File: src/rtl/pfd_loop_filter.sv
// pfd_loop_filter: PFD up/dn pulse measurement with a saturating PI update of a DCO control word.
// Define PFD_LF_LOCK_DET_EN to build the consecutive-update lock detector; otherwise lock is tied low.
module pfd_loop_filter #(
    parameter int CW        = 10,
    parameter int PW        = 6,
    parameter int KP_SHIFT  = 2,
    parameter int KI_SHIFT  = 3,
    parameter int CTRL_INIT = 512,
    parameter int LOCK_TOL  = 1,
    parameter int LOCK_CNT  = 8
) (
    input  logic          ck,
    input  logic          rst,
    input  logic          en,
    input  logic          up,
    input  logic          dn,
    output logic [CW-1:0] ctrl,
    output logic          ctrl_vld,
    output logic          lock,
    output logic          sat
);
    localparam int AW = CW + KI_SHIFT + 1;
    localparam int SW = AW + PW + KP_SHIFT + 2;
    localparam logic signed [PW-1:0] EMAX = {1'b0, {(PW-1){1'b1}}};
    localparam logic signed [PW-1:0] ONE  = {{(PW-1){1'b0}}, 1'b1};
    localparam logic signed [AW-1:0] AMAX = {1'b0, {(AW-1){1'b1}}};
    localparam logic signed [AW-1:0] AMIN = {1'b1, {(AW-1){1'b0}}};

    typedef enum logic [1:0] {IDLE, MEAS, UPDATE} state_t;

    state_t                state;
    logic                  up_m, up_s, dn_m, dn_s;
    logic signed [PW-1:0]  err, err_inc;
    logic signed [AW-1:0]  acc, acc_new;
    logic signed [AW:0]    acc_sum;
    logic signed [SW-1:0]  sum;
    logic                  clamp;
    logic [CW-1:0]         ctrl_new;

    always_comb begin
        err_inc  = (up_s & ~dn_s) ? ((err == EMAX) ? err : err + ONE) :
                   (dn_s & ~up_s) ? ((err == -EMAX) ? err : err - ONE) : err;
        acc_sum  = (AW+1)'(acc) + (AW+1)'(err);
        acc_new  = (acc_sum[AW] != acc_sum[AW-1]) ? (acc_sum[AW] ? AMIN : AMAX) : acc_sum[AW-1:0];
        sum      = SW'(CTRL_INIT) + (SW'(err) <<< KP_SHIFT) + SW'(acc_new >>> KI_SHIFT);
        clamp    = sum[SW-1] | (|sum[SW-2:CW]);
        ctrl_new = sum[SW-1] ? '0 : (|sum[SW-2:CW]) ? '1 : sum[CW-1:0];
    end

    // err is zero whenever the FSM sits in IDLE, so err_inc there is just the entry cycle's step
    always_ff @(posedge ck or posedge rst) begin
        if (rst) begin
            {up_m, up_s, dn_m, dn_s} <= '0;
            state    <= IDLE;
            err      <= '0;
            acc      <= '0;
            ctrl     <= CW'(CTRL_INIT);
            ctrl_vld <= 1'b0;
            sat      <= 1'b0;
        end else begin
            {up_m, up_s} <= {up, up_m};
            {dn_m, dn_s} <= {dn, dn_m};
            ctrl_vld     <= 1'b0;
            case (state)
                IDLE: begin
                    state <= (en & (up_s | dn_s)) ? MEAS : IDLE;
                    err   <= (en & (up_s | dn_s)) ? err_inc : '0;
                end
                MEAS: begin
                    state <= !en ? IDLE : !(up_s | dn_s) ? UPDATE : MEAS;
                    err   <= !en ? '0 : err_inc;
                end
                UPDATE: begin
                    acc      <= acc_new;
                    ctrl     <= ctrl_new;
                    sat      <= clamp;
                    ctrl_vld <= 1'b1;
                    err      <= '0;
                    state    <= IDLE;
                end
                default: state <= IDLE;
            endcase
        end
    end

`ifdef PFD_LF_LOCK_DET_EN
    localparam int LW = $clog2(LOCK_CNT + 1);
    localparam logic [LW-1:0]        LMAX = LW'(LOCK_CNT);
    localparam logic signed [PW-1:0] TOL  = PW'(LOCK_TOL);

    logic [LW-1:0] lcnt;
    logic          in_lock;

    assign in_lock = (err <= TOL) && (err >= -TOL);

    always_ff @(posedge ck or posedge rst) begin
        if (rst) begin
            lcnt <= '0;
            lock <= 1'b0;
        end else if (state == UPDATE) begin
            lcnt <= in_lock ? ((lcnt == LMAX) ? lcnt : lcnt + 1'b1) : '0;
            lock <= in_lock && (lcnt >= LMAX - 1'b1);
        end
    end
`else
    assign lock = 1'b0;
`endif
endmodule
File: config.mk
export PLATFORM = ihp-sg13g2
export DESIGN_NAME = pfd_loop_filter
export DESIGN_NICKNAME = d
export VERILOG_FILES = /design/src/rtl/pfd_loop_filter.sv
export SDC_FILE = /design/constraint.sdc
export NUM_CORES = 1
export LEC_CHECK = 0
export ABC_AREA = 1
export BUFFER_PORTS_ARGS = -buffer_cell sg13g2_buf_4
export CORE_ASPECT_RATIO = 0.5
export CORE_MARGIN = 22
export CORE_UTILIZATION = 45
export DETAILED_ROUTE_END_ITERATION = 12
export GPL_ROUTABILITY_DRIVEN = 0
export PLACE_DENSITY = 0.63
export SYNTH_ARGS = -nofsm -noshare
export SYNTH_HDL_FRONTEND = slang
export SYNTH_SLANG_ARGS = --single-unit
File: constraint.sdc
create_clock -name ck -period 4.2 [get_ports ck]
set_input_delay 0.63 -clock ck [delete_from_list [all_inputs] [get_ports ck]]
set_output_delay 0.63 -clock ck [all_outputs]
set_load 0.02 [all_outputs]
# == Word-level counts from Yosys, hierarchy flattened ==
# Index checks and enable logic that the tools add are counted.
# op_classes
reduce_logical,3
n_mux,16
n_addsub,5
eq_ne,5
bitwise_logic,7
# ops
operator,count
6-bit 2-to-1 mux,6
14-bit 2-to-1 mux,2
10-bit 2-to-1 mux,2
6-bit case mux with 3 select lines,1
14-bit by 6-bit adder with 15-bit output,1
12-bit by 11-bit adder with 13-bit output,1
13-bit OR reduction,1
"11-bit by 8-bit adder with 12-bit output, first input constant",1
"6-bit equality test, second input constant",2
"6-bit by 2-bit adder with 6-bit output, second input constant",1
"6-bit by 2-bit subtractor with 6-bit output, second input constant",1
2-bit 2-to-1 mux,2
2-bit case mux with 2 select lines,1
1-bit bitwise AND,3
3-bit nonzero test,1
"2-bit by 1-bit equality test with 1-bit output, second input constant",1
"2-bit equality test, second input constant",1
2-bit logical NOT,1
1-bit 2-to-1 mux,2
1-bit NOT,2
1-bit OR,2
1-bit inequality test,1
# totals
output_inout_bits,13
inputBits,5
word_cells,46
regBits,38

# == Longest topological paths before layout ==
# Gate-level depths: netlist of run 1.
# logic_depth
word_depth,7
depth_mapped,38
depth_no_buf,35

# == Least setup slack after synthesis of run 1 ==
# No wires, ideal clock.
# synth_timing
path_kind,reg2reg
start,register err[0]
end,register ctrl[1]
stages_incl_launch_ff,38
slack_ns,1.665
arrival_time_ns,2.416
path_buffers,2
path_cell_list,dfrbpq_1 nand2_2 o21ai_1 nand2_2 nand2_2 nand2_2 nand3_1 nand4_1 nand2_2 nand3_1 nand2_2 nand3_1 nand2_2 nand2_2 nand2_1 nand2_2 buf_8 nand2_1 [2 not listed] nand2_2 o21ai_1 nand2_1 nand2_2 nand2_2 nand2_2 nand2_2 nand2_2 nand2_2 nand2_2 nand2_2 nand2_2 nand2_2 nand2_2 buf_8 nand2_2 nand2_1 nand2_1
# synth_via
elab_chain_len,7
elab_cells_between_ends,9
cone_classes,3 x add/sub; 1 x eq/ne; 4 x mux; 1 x reduce/logical
# synth_rtl
item,line_no,source
from (decl),33,"logic signed [PW-1:0] err, err_inc;"
from (signal assigned),67,err <= (en & (up_s | dn_s)) ? err_inc : '0;
from (signal assigned),71,err <= !en ? '0 : err_inc;
14-bit by 6-bit adder with 15-bit output,43,acc_sum = (AW+1)'(acc) + (AW+1)'(err);
14-bit 2-to-1 mux or 1-bit inequality test (tied branches),44,acc_new = (acc_sum[AW] != acc_sum[AW-1]) ? (acc_sum[AW] ? AMIN : AMAX) : acc_sum[AW-1:0];
14-bit 2-to-1 mux,44,
12-bit by 11-bit adder with 13-bit output *,45,sum = SW'(CTRL_INIT) + (SW'(err) <<< KP_SHIFT) + SW'(acc_new >>> KI_SHIFT);
13-bit OR reduction,47,ctrl_new = sum[SW-1] ? '0 : (|sum[SW-2:CW]) ? '1 : sum[CW-1:0];
10-bit 2-to-1 mux,47,
10-bit 2-to-1 mux *,47,
to (signal assigned),57,ctrl <= CW'(CTRL_INIT);
to (signal assigned),75,ctrl <= ctrl_new;
to (decl),17,"output logic [CW-1:0] ctrl,"
# Mark *: on every way between the ends. The rest lies on a longest branch, timed or not.
# A chain may end at the register's enable or synchronous reset.

# == Worst setup path in the final report of run 1 ==
# layout_timing
start,register err[0]
end,register ctrl[3]
# The elaborated chain is that of the path after synthesis.

==> impl_metrics.json, run 1 <==
{
  "postCtsResizedCells": 0,
  "cp_slowest_cell": "dfrbpq_1",
  "area_growth_pct": 8.831,
  "io_buffers": 16,
  "hpwl_mm": 6.355,
  "syn_avg_cell_area_um2": 13.37,
  "cp-end-kind": "flop",
  "clk_pin_slew_ns": 0.03,
  "crit_type": "flop to flop",
  "synth_area_um2": 4828,
  "p_leak_uw": 0.3582,
  "layout_common_cells": "nand2_1 (77), inv_1 (38), dfrbpq_1 (38)",
  "slew_violations": 0,
  "ant_nets": 0,
  "grt_pass1_wl_mm": 13.38,
  "cts_hold_buffers": 0,
  "synth_ff_type": "dfrbpq_1",
  "htree_levels": 3,
  "start_kind": "flop",
  "die_y_um": 117.2,
  "setup_viol": 0,
  "viasPerCell": 5.655,
  "grtUsageTotal_pct": 5.126,
  "layout_commonest_cell": "nand2_1",
  "rsz0062_at_grt": "false",
  "wl_per_cell_um": 20.06,
  "postCtsSetupRepairBufs": 0,
  "wl_mm": 7.905,
  "cts_tree": "built",
  "root_buffer": "buf_8",
  "ys_types": 28,
  "setup_tns_ns": 0,
  "num-nets-final": 399,
  "status": "finished, final reports clean",
  "layout_min_cycle_time_ns": 3.273,
  "drive_above_1_share_pct": 17.77,
  "p_per_area_nw_per_um2": 296.0,
  "grt-ovfl-total": 0,
  "die-area_um2": 22330,
  "slowest_delay_ns": 0.25,
  "io_pins": 18,
  "numCtsBuffers": 9,
  "hp-class": "flop to flop",
  "grt_start_max_net_pins": 9,
  "fp.dieW_um": 190.5,
  "arrival_ns": 3.32,
  "drt_iter0_markers": 91,
  "taps": 0,
  "firstDrtPassIters": 4,
  "clockBufferDepth": 2,
  "final_hold_viol_count": 0,
  "max-slew-margin-rel_pct": 88.33,
  "tightest_slew_ns": 0.2925,
  "fp-row-count": 19,
  "core_um2": 10510,
  "worst_slack_ns": 0.9266,
  "cap_violations": 0,
  "grt_pass1_vias": 2309,
  "cp_common_cell": "nand2_2",
  "whs_ns": 0.1913,
  "ys_ff_latch": 38,
  "crit_fanout": 8,
  "antenna_found_initial": 0,
  "post-place-ws_ns": 0.9336,
  "vias": 2228,
  "drc": 0,
  "syn_nets": 366,
  "syn_inst": 361,
  "insertion_delay_ns": 0.17,
  "drv_fanout": 0,
  "clock_sinks": 38,
  "period_share_pct": 77.94,
  "initial_utilization_pct": 45.92,
  "ys_warn_count": 1,
  "fin_skew_ns": 0.005817,
  "yosysSeqAreaShare_pct": 38.56,
  "crit_required_ns": 4.25,
  "diodes": 0,
  "max_freq_mhz": 305.5,
  "ir_drop_uv": 5226
}
critical path: cells and delay by family (launching register included):
| kind | cells | cell delay [ns] |
|---|---|---|
| simple gates | 33 | 2.18 |
| compound gates | 2 | 0.29 |
| buf+inv | 2 | 0.45 |
| flops | 1 | 0.25 |
registers in the layout, indices dropped and copies added (netlist names):
register  cells
acc          14
ctrl         10
ctrl_vld      1
dn_m          1
dn_s          1
err           6
sat           1
state         2
up_m          1
up_s          1
area by class of cell:
cell class                 count  area (um2)
clock buffer                   9       212.3
fill                         619        5260
clock inverter                 2       10.89
timing repair buffer          33       355.6
multi-input combinational    273        2593
inverter                      38       214.1
sequential                    38        1862
tie                            1       7.258
cell usage after synthesis (5+ instances only):
cell | number | area share [%]
a22oi_1 | 13 | 2.9
buf_1 | 6 | 0.90
a21oi_1 | 11 | 2.1
dfrbpq_1 | 38 | 39
xor2_1 | 14 | 4.2
o21ai_1 | 23 | 4.3
nand3_1 | 20 | 3.8
nand2_1 | 77 | 12
nor2_1 | 30 | 4.5
nand2_2 | 37 | 8.3
nand2b_1 | 5 | 0.94
nor3_1 | 5 | 0.94
inv_1 | 36 | 4.1
xnor2_1 | 19 | 5.7
stage by stage:
stage                     cell area [um2]  util (%)  instances  power [uW]
after floorplan                      4828         -        361        1174
after global placement               5031     47.85        383        1292
after detailed placement             5031     47.85        383        1304
after CTS                            5255     49.97        394        1567
after global routing                 5255     49.97        394        1657
final                                5255     49.97        394        1555
kinds of logic (layout without fill, tap and decap cells):
logic type	after synthesis	count (layout)	synth area share [%]
compound gates	51	51	10.48
xor+xnor	33	33	9.922
buf+inv	49	82	7.592
flops	38	38	38.56
other cells	1	1	0.1503
simple gates	189	189	33.30
routing by layer:
layer | wire length [um] | vias up | share of wire, % | GRT usage (%)
Metal5 | 0 | - | 0 | 0
Metal4 | 125 | 0 | 1.6 | 0
Metal1 | - | 1241 | - | -
Metal3 | 3664 | 13 | 46 | 8.799
Metal2 | 4115 | 974 | 52 | 12.07
report_power, final:
group          switching, uW  internal [uW]
combinational            348            256
sequential              56.9            636
clock                   99.2            159
worst paths after layout:
path	startpoint	to	slack [ns]	depth (start not counted)
hold / removal	up_m	up_s	0.19	0
hold reg to reg	up_m	up_s	0.19	0
setup reg to reg	err[0]	ctrl[3]	0.93	37
min in group asynchronous	rst	up_m	0.70	2
setup / recovery	err[0]	ctrl[3]	0.93	37
max in group asynchronous	rst	acc[13]	2.67	5
(Power assumes the default switching activity.)
==> run 2, diff against run 1 <==
--- a/config.mk
+++ b/config.mk
@@ -12,7 +12,7 @@
 export CORE_UTILIZATION = 45
 export DETAILED_ROUTE_END_ITERATION = 12
 export GPL_ROUTABILITY_DRIVEN = 0
-export PLACE_DENSITY = 0.63
+export PLACE_DENSITY = 0.65
 export SYNTH_ARGS = -nofsm -noshare
 export SYNTH_HDL_FRONTEND = slang
 export SYNTH_SLANG_ARGS = --single-unit
==> constraint.sdc (replaced) <==
create_clock -name ck -period 3 [get_ports ck]
set_input_delay 0.45 -clock ck [delete_from_list [all_inputs] [get_ports ck]]
set_output_delay 0.45 -clock ck [all_outputs]
set_load 0.02 [all_outputs]
==> impl_metrics.json, run 2 (synthesized netlist as in run 1, its figures left out) <==
{
  "status": "finished, final reports clean",
  "diodes": 0,
  "cap_violations": 0,
  "cts_tree": "built",
  "largest_reg_flops": 14,
  "layout_commonest_cell": "nand2_1",
  "vias": 2413,
  "slew_violations": 0,
  "numCtsBuffers": 9,
  "antenna_found_initial": 0,
  "wl_mm": 8.614,
  "ant_nets": 0,
  "drc": 0,
  "whs_ns": 0.1949,
  "top_layer": "Metal4",
  "grt-ovfl-total": 0,
  "fp.dieW_um": 190.5,
  "viasPerCell": 5.718,
  "fp-row-count": 19,
  "layout_common_cells": "nand2_1 (75), nand2_2 (39), buf_1 (39)",
  "period_share_pct": 92.65,
  "crit_required_ns": 3.05,
  "p_leak_uw": 0.3410,
  "max_freq_mhz": 359.8,
  "clockBufferDepth": 2,
  "htree_levels": 3,
  "insertion_delay_ns": 0.17,
  "layout_min_cycle_time_ns": 2.779,
  "metal3WireLength_mm": 3.744,
  "firstDrtPassIters": 4,
  "cts_hold_buffers": 0,
  "io_buffers": 16,
  "r2r_cells": 35,
  "max-slew-margin-rel_pct": 89.22,
  "grt_start_max_net_pins": 9,
  "crit_type": "flop to flop",
  "root_buffer": "buf_8",
  "arrival_ns": 2.83,
  "hold_depth": 0,
  "regMostFlops": "acc",
  "num-nets-final": 427,
  "start_kind": "flop",
  "metal2_length_mm": 4.663,
  "slowest_delay_ns": 0.20,
  "grt_pass1_vias": 2389,
  "final_hold_viol_count": 0,
  "p_per_area_nw_per_um2": 411.4,
  "drv_fanout": 0,
  "hp-class": "flop to flop",
  "wl_metal4_um": 206,
  "drt_iter0_markers": 157,
  "setup_viol": 0,
  "area_growth_pct": 14.81,
  "crit_fanout": 8,
  "tightest_slew_ns": 0.2703,
  "cp_common_cell": "nand2_2",
  "cp-end-kind": "flop",
  "taps": 0,
  "drive_above_1_share_pct": 19.43,
  "die_y_um": 117.2,
  "clock_sinks": 38,
  "grtUsageTotal_pct": 5.275,
  "hpwl_mm": 6.550,
  "wl_per_cell_um": 20.41,
  "fin_skew_ns": 0.004779,
  "grt_pass1_wl_mm": 14.02,
  "cp_slowest_cell": "dfrbpq_2",
  "initial_utilization_pct": 45.92,
  "fin_cells": 422,
  "ir_drop_uv": 7583,
  "io_pins": 18,
  "core_um2": 10510,
  "largestRegisters": "acc (14), ctrl (10), err (6)",
  "die-area_um2": 22330,
  "dp_cells": 388,
  "clk_pin_slew_ns": 0.03,
  "fin_util_pct": 52.72
}
[run 2: cell count changes in the layout (fill, tap and decap cells not counted), sizes merged]
cell / delta
buf: +28
[run 2: critical path, delay by kind of cell, from the launching register on]
family / cells / cell delay [ns]
buf+inv: 2 / 0.21
compound gates: 1 / 0.14
xor+xnor: 2 / 0.28
simple gates: 30 / 1.83
flops: 1 / 0.20
[run 2: layout make-up]
cell class	instances	area [um2]
clock inverter	2	10.89
sequential	38	1867
tie	1	7.258
inverter	38	214.1
timing repair buffer	61	627.8
clock buffer	9	212.3
fill	620	4971
multi-input combinational	273	2604
[run 2: per-stage QoR]
| step | power, uW | cell area (um2) | worst slack [ns] | setup TNS, ns |
|---|---|---|---|---|
| 6_report | 2280 | 5543 | 0.2206 | 0 |
| 5_1_grt | 2426 | 5543 | -0.04866 | -0.2104 |
| 4_1_cts | 2219 | 5300 | 0.01022 | 0 |
| 3_5_place_dp | 1839 | 5069 | -0.008407 | -0.02752 |
| 3_3_place_gp | 1814 | 5069 | 0.1233 | 0 |
| 2_1_floorplan | 1643 | 4828 | 0.4646 | 0 |
[run 2: worst paths after layout]
| path | from | to | slack (ns) |
|---|---|---|---|
| max in group asynchronous | rst | acc[12] | 1.67 |
| min in group asynchronous | rst | dn_m | 0.54 |
| min reg2reg | dn_m | dn_s | 0.19 |
| min | dn_m | dn_s | 0.19 |
| max | err[0] | ctrl[3] | 0.22 |
| max reg2reg | err[0] | ctrl[3] | 0.22 |
[run 2: power breakdown]
part | internal (uW) | switching (uW)
clock | 222 | 144
sequential | 893 | 77.0
combinational | 416 | 528
total | 1530 | 749
[run 2: metal layers]
metal,global-route usage [%],up-vias
Metal5,0,-
Metal4,0,0
Metal3,8.737,53
Metal2,12.84,1063
Metal1,-,1297
[run 2: what timing repair did]
action                                 4_1_cts  5_1_grt
setup buffers                                0       23
gates resized for setup                      2       15
setup endpoints to repair                    8       11
gates cloned                                 0        0
pin swaps                                    0        8
endpoints found under the hold margin        0        0
==> run 3, diff against run 2 <==
--- a/config.mk
+++ b/config.mk
@@ -13,6 +13,7 @@
 export DETAILED_ROUTE_END_ITERATION = 12
 export GPL_ROUTABILITY_DRIVEN = 0
 export PLACE_DENSITY = 0.65
+export SETUP_SLACK_MARGIN = 0.3
 export SYNTH_ARGS = -nofsm -noshare
 export SYNTH_HDL_FRONTEND = slang
 export SYNTH_SLANG_ARGS = --single-unit
==> impl_metrics.json, run 3 (synthesized netlist as in run 1, its figures left out) <==
{
  "status": "finished with violations",
  "violations": "setup timing",
  "p_per_area_nw_per_um2": 402.6,
  "die-area_um2": 22330,
  "drt_iter0_markers": 236,
  "antenna_found_initial": 0,
  "hold_depth": 0,
  "largestRegisters": "acc (14), ctrl (10), err (6)",
  "post-place-ws_ns": -0.008407,
  "setup_tns_ns": -0.09660,
  "grt_pass1_wl_mm": 17.24,
  "layout_commonest_cell": "buf_1",
  "layout_min_cycle_time_ns": 3.097,
  "cp_slowest_cell": "dfrbpq_2",
  "ant_nets": 0,
  "fin_skew_ns": 0.005377,
  "root_buffer": "buf_8",
  "largest_reg_flops": 14,
  "drc": 0,
  "layout_common_cells": "buf_1 (103), nand2_2 (58), nand2_1 (56)",
  "period_share_pct": 103.2,
  "cts_tree": "built",
  "worst_slack_ns": -0.09660,
  "hp-class": "flop to flop",
  "hpwl_mm": 6.550,
  "final_hold_viol_count": 0,
  "cp-end-kind": "flop",
  "fin_util_pct": 60.24,
  "io_pins": 18,
  "core_um2": 10510,
  "clockBufferDepth": 2,
  "initial_utilization_pct": 45.92,
  "setup_viol": 1,
  "drive_above_1_share_pct": 25.54,
  "p_leak_uw": 0.3084,
  "max_freq_mhz": 322.9,
  "diodes": 0,
  "placed_area_um2": 5069,
  "viasPerCell": 5.727,
  "grt_start_max_net_pins": 9,
  "taps": 0,
  "design_area_um2": 6334,
  "drv_fanout": 0,
  "wl_mm": 11.08,
  "r2r_cells": 41,
  "grt-ovfl-total": 0,
  "wl_per_cell_um": 21.59,
  "crit_required_ns": 3.04,
  "tightest_slew_ns": 0.2574,
  "cts_hold_buffers": 0,
  "clock_sinks": 38,
  "grt_pass1_vias": 2791,
  "start_kind": "flop",
  "firstDrtPassIters": 4,
  "numCtsBuffers": 9,
  "num-nets-final": 518,
  "crit_fanout": 2,
  "insertion_delay_ns": 0.17,
  "regMostFlops": "acc",
  "fp-row-count": 19,
  "rsz0062_at_grt": "true",
  "ir_drop_uv": 7631,
  "grtUsageTotal_pct": 6.520,
  "arrival_ns": 3.14,
  "slowest_delay_ns": 0.19,
  "cap_violations": 0,
  "vias": 2938,
  "max-slew-margin-rel_pct": 89.74,
  "crit_type": "flop to flop",
  "slew_violations": 0,
  "fp.dieW_um": 190.5,
  "power.total_uw": 2550,
  "cp_common_cell": "buf_1",
  "die_y_um": 117.2,
  "area_growth_pct": 31.19,
  "htree_levels": 3,
  "io_buffers": 16,
  "clk_pin_slew_ns": 0.03
}
## run 3: cell types whose count changed in the layout (fill, tap and decap cells not counted), moves of 2 or more
cell	delta
buf_1	+64
buf_2	+27
nand2_1	-19
nand2_2	+19
a21oi_1	-2
a21oi_2	+2
## run 3: cell type report
class                   instances  area [um2]
clock buffers                   9       212.3
clock inverters                 2       10.89
fillers                       546        4180
inverters                      38       214.1
multi-input cells             273        2684
flip-flops and latches         38        1869
tie cells                       1       7.258
repair buffers                152        1337
## run 3: metal layers
layer | vias up | GRT usage, % | wire length, um
Metal1 | 1477 | - | -
Metal2 | 1307 | 17.28 | 5873
Metal3 | 151 | 9.388 | 4275
Metal4 | 3 | 0.4238 | 901
Metal5 | - | 0 | 26
## run 3: worst paths after layout
path / startpoint / to / slack [ns]
max in group asynchronous: rst / acc[12] / 1.65
min in group asynchronous: rst / dn_m / 0.53
hold / removal: dn_m / dn_s / 0.19
hold reg to reg: dn_m / dn_s / 0.19
setup / recovery: acc[0] / acc[2] / -0.1
setup reg to reg: acc[0] / acc[2] / -0.1
## run 3: report_power, final
group / internal [uW] / switching, uW / total, uW
combinational: 551 / 658 / 1210
sequential: 893 / 77.9 / 971
clock: 222 / 147 / 370
total: 1670 / 883 / 2550
## run 3: per-stage QoR
stage	instances	hold slack (ns)
5_1_grt	513	0.1976
4_1_cts	499	0.1977
3_3_place_gp	388	0.1847
6_report	513	0.1948
3_5_place_dp	388	0.1901
2_1_floorplan	361	0.1836
## run 3: critical path, delay by kind of cell, from the launching register on
kind	cells	cell delay [ns]
AND/OR/NAND/NOR	3	0.17
AO/OA/AOI/OAI	2	0.19
flip-flops	1	0.19
buffers and inverters	36	2.40
## run 3: repair_timing
item	4_1_cts	5_1_grt
resized for setup	18	47
pin swaps	11	25
endpoints found under the hold margin	0	0
endpoints found under the setup margin	11	12
setup buffers	100	14
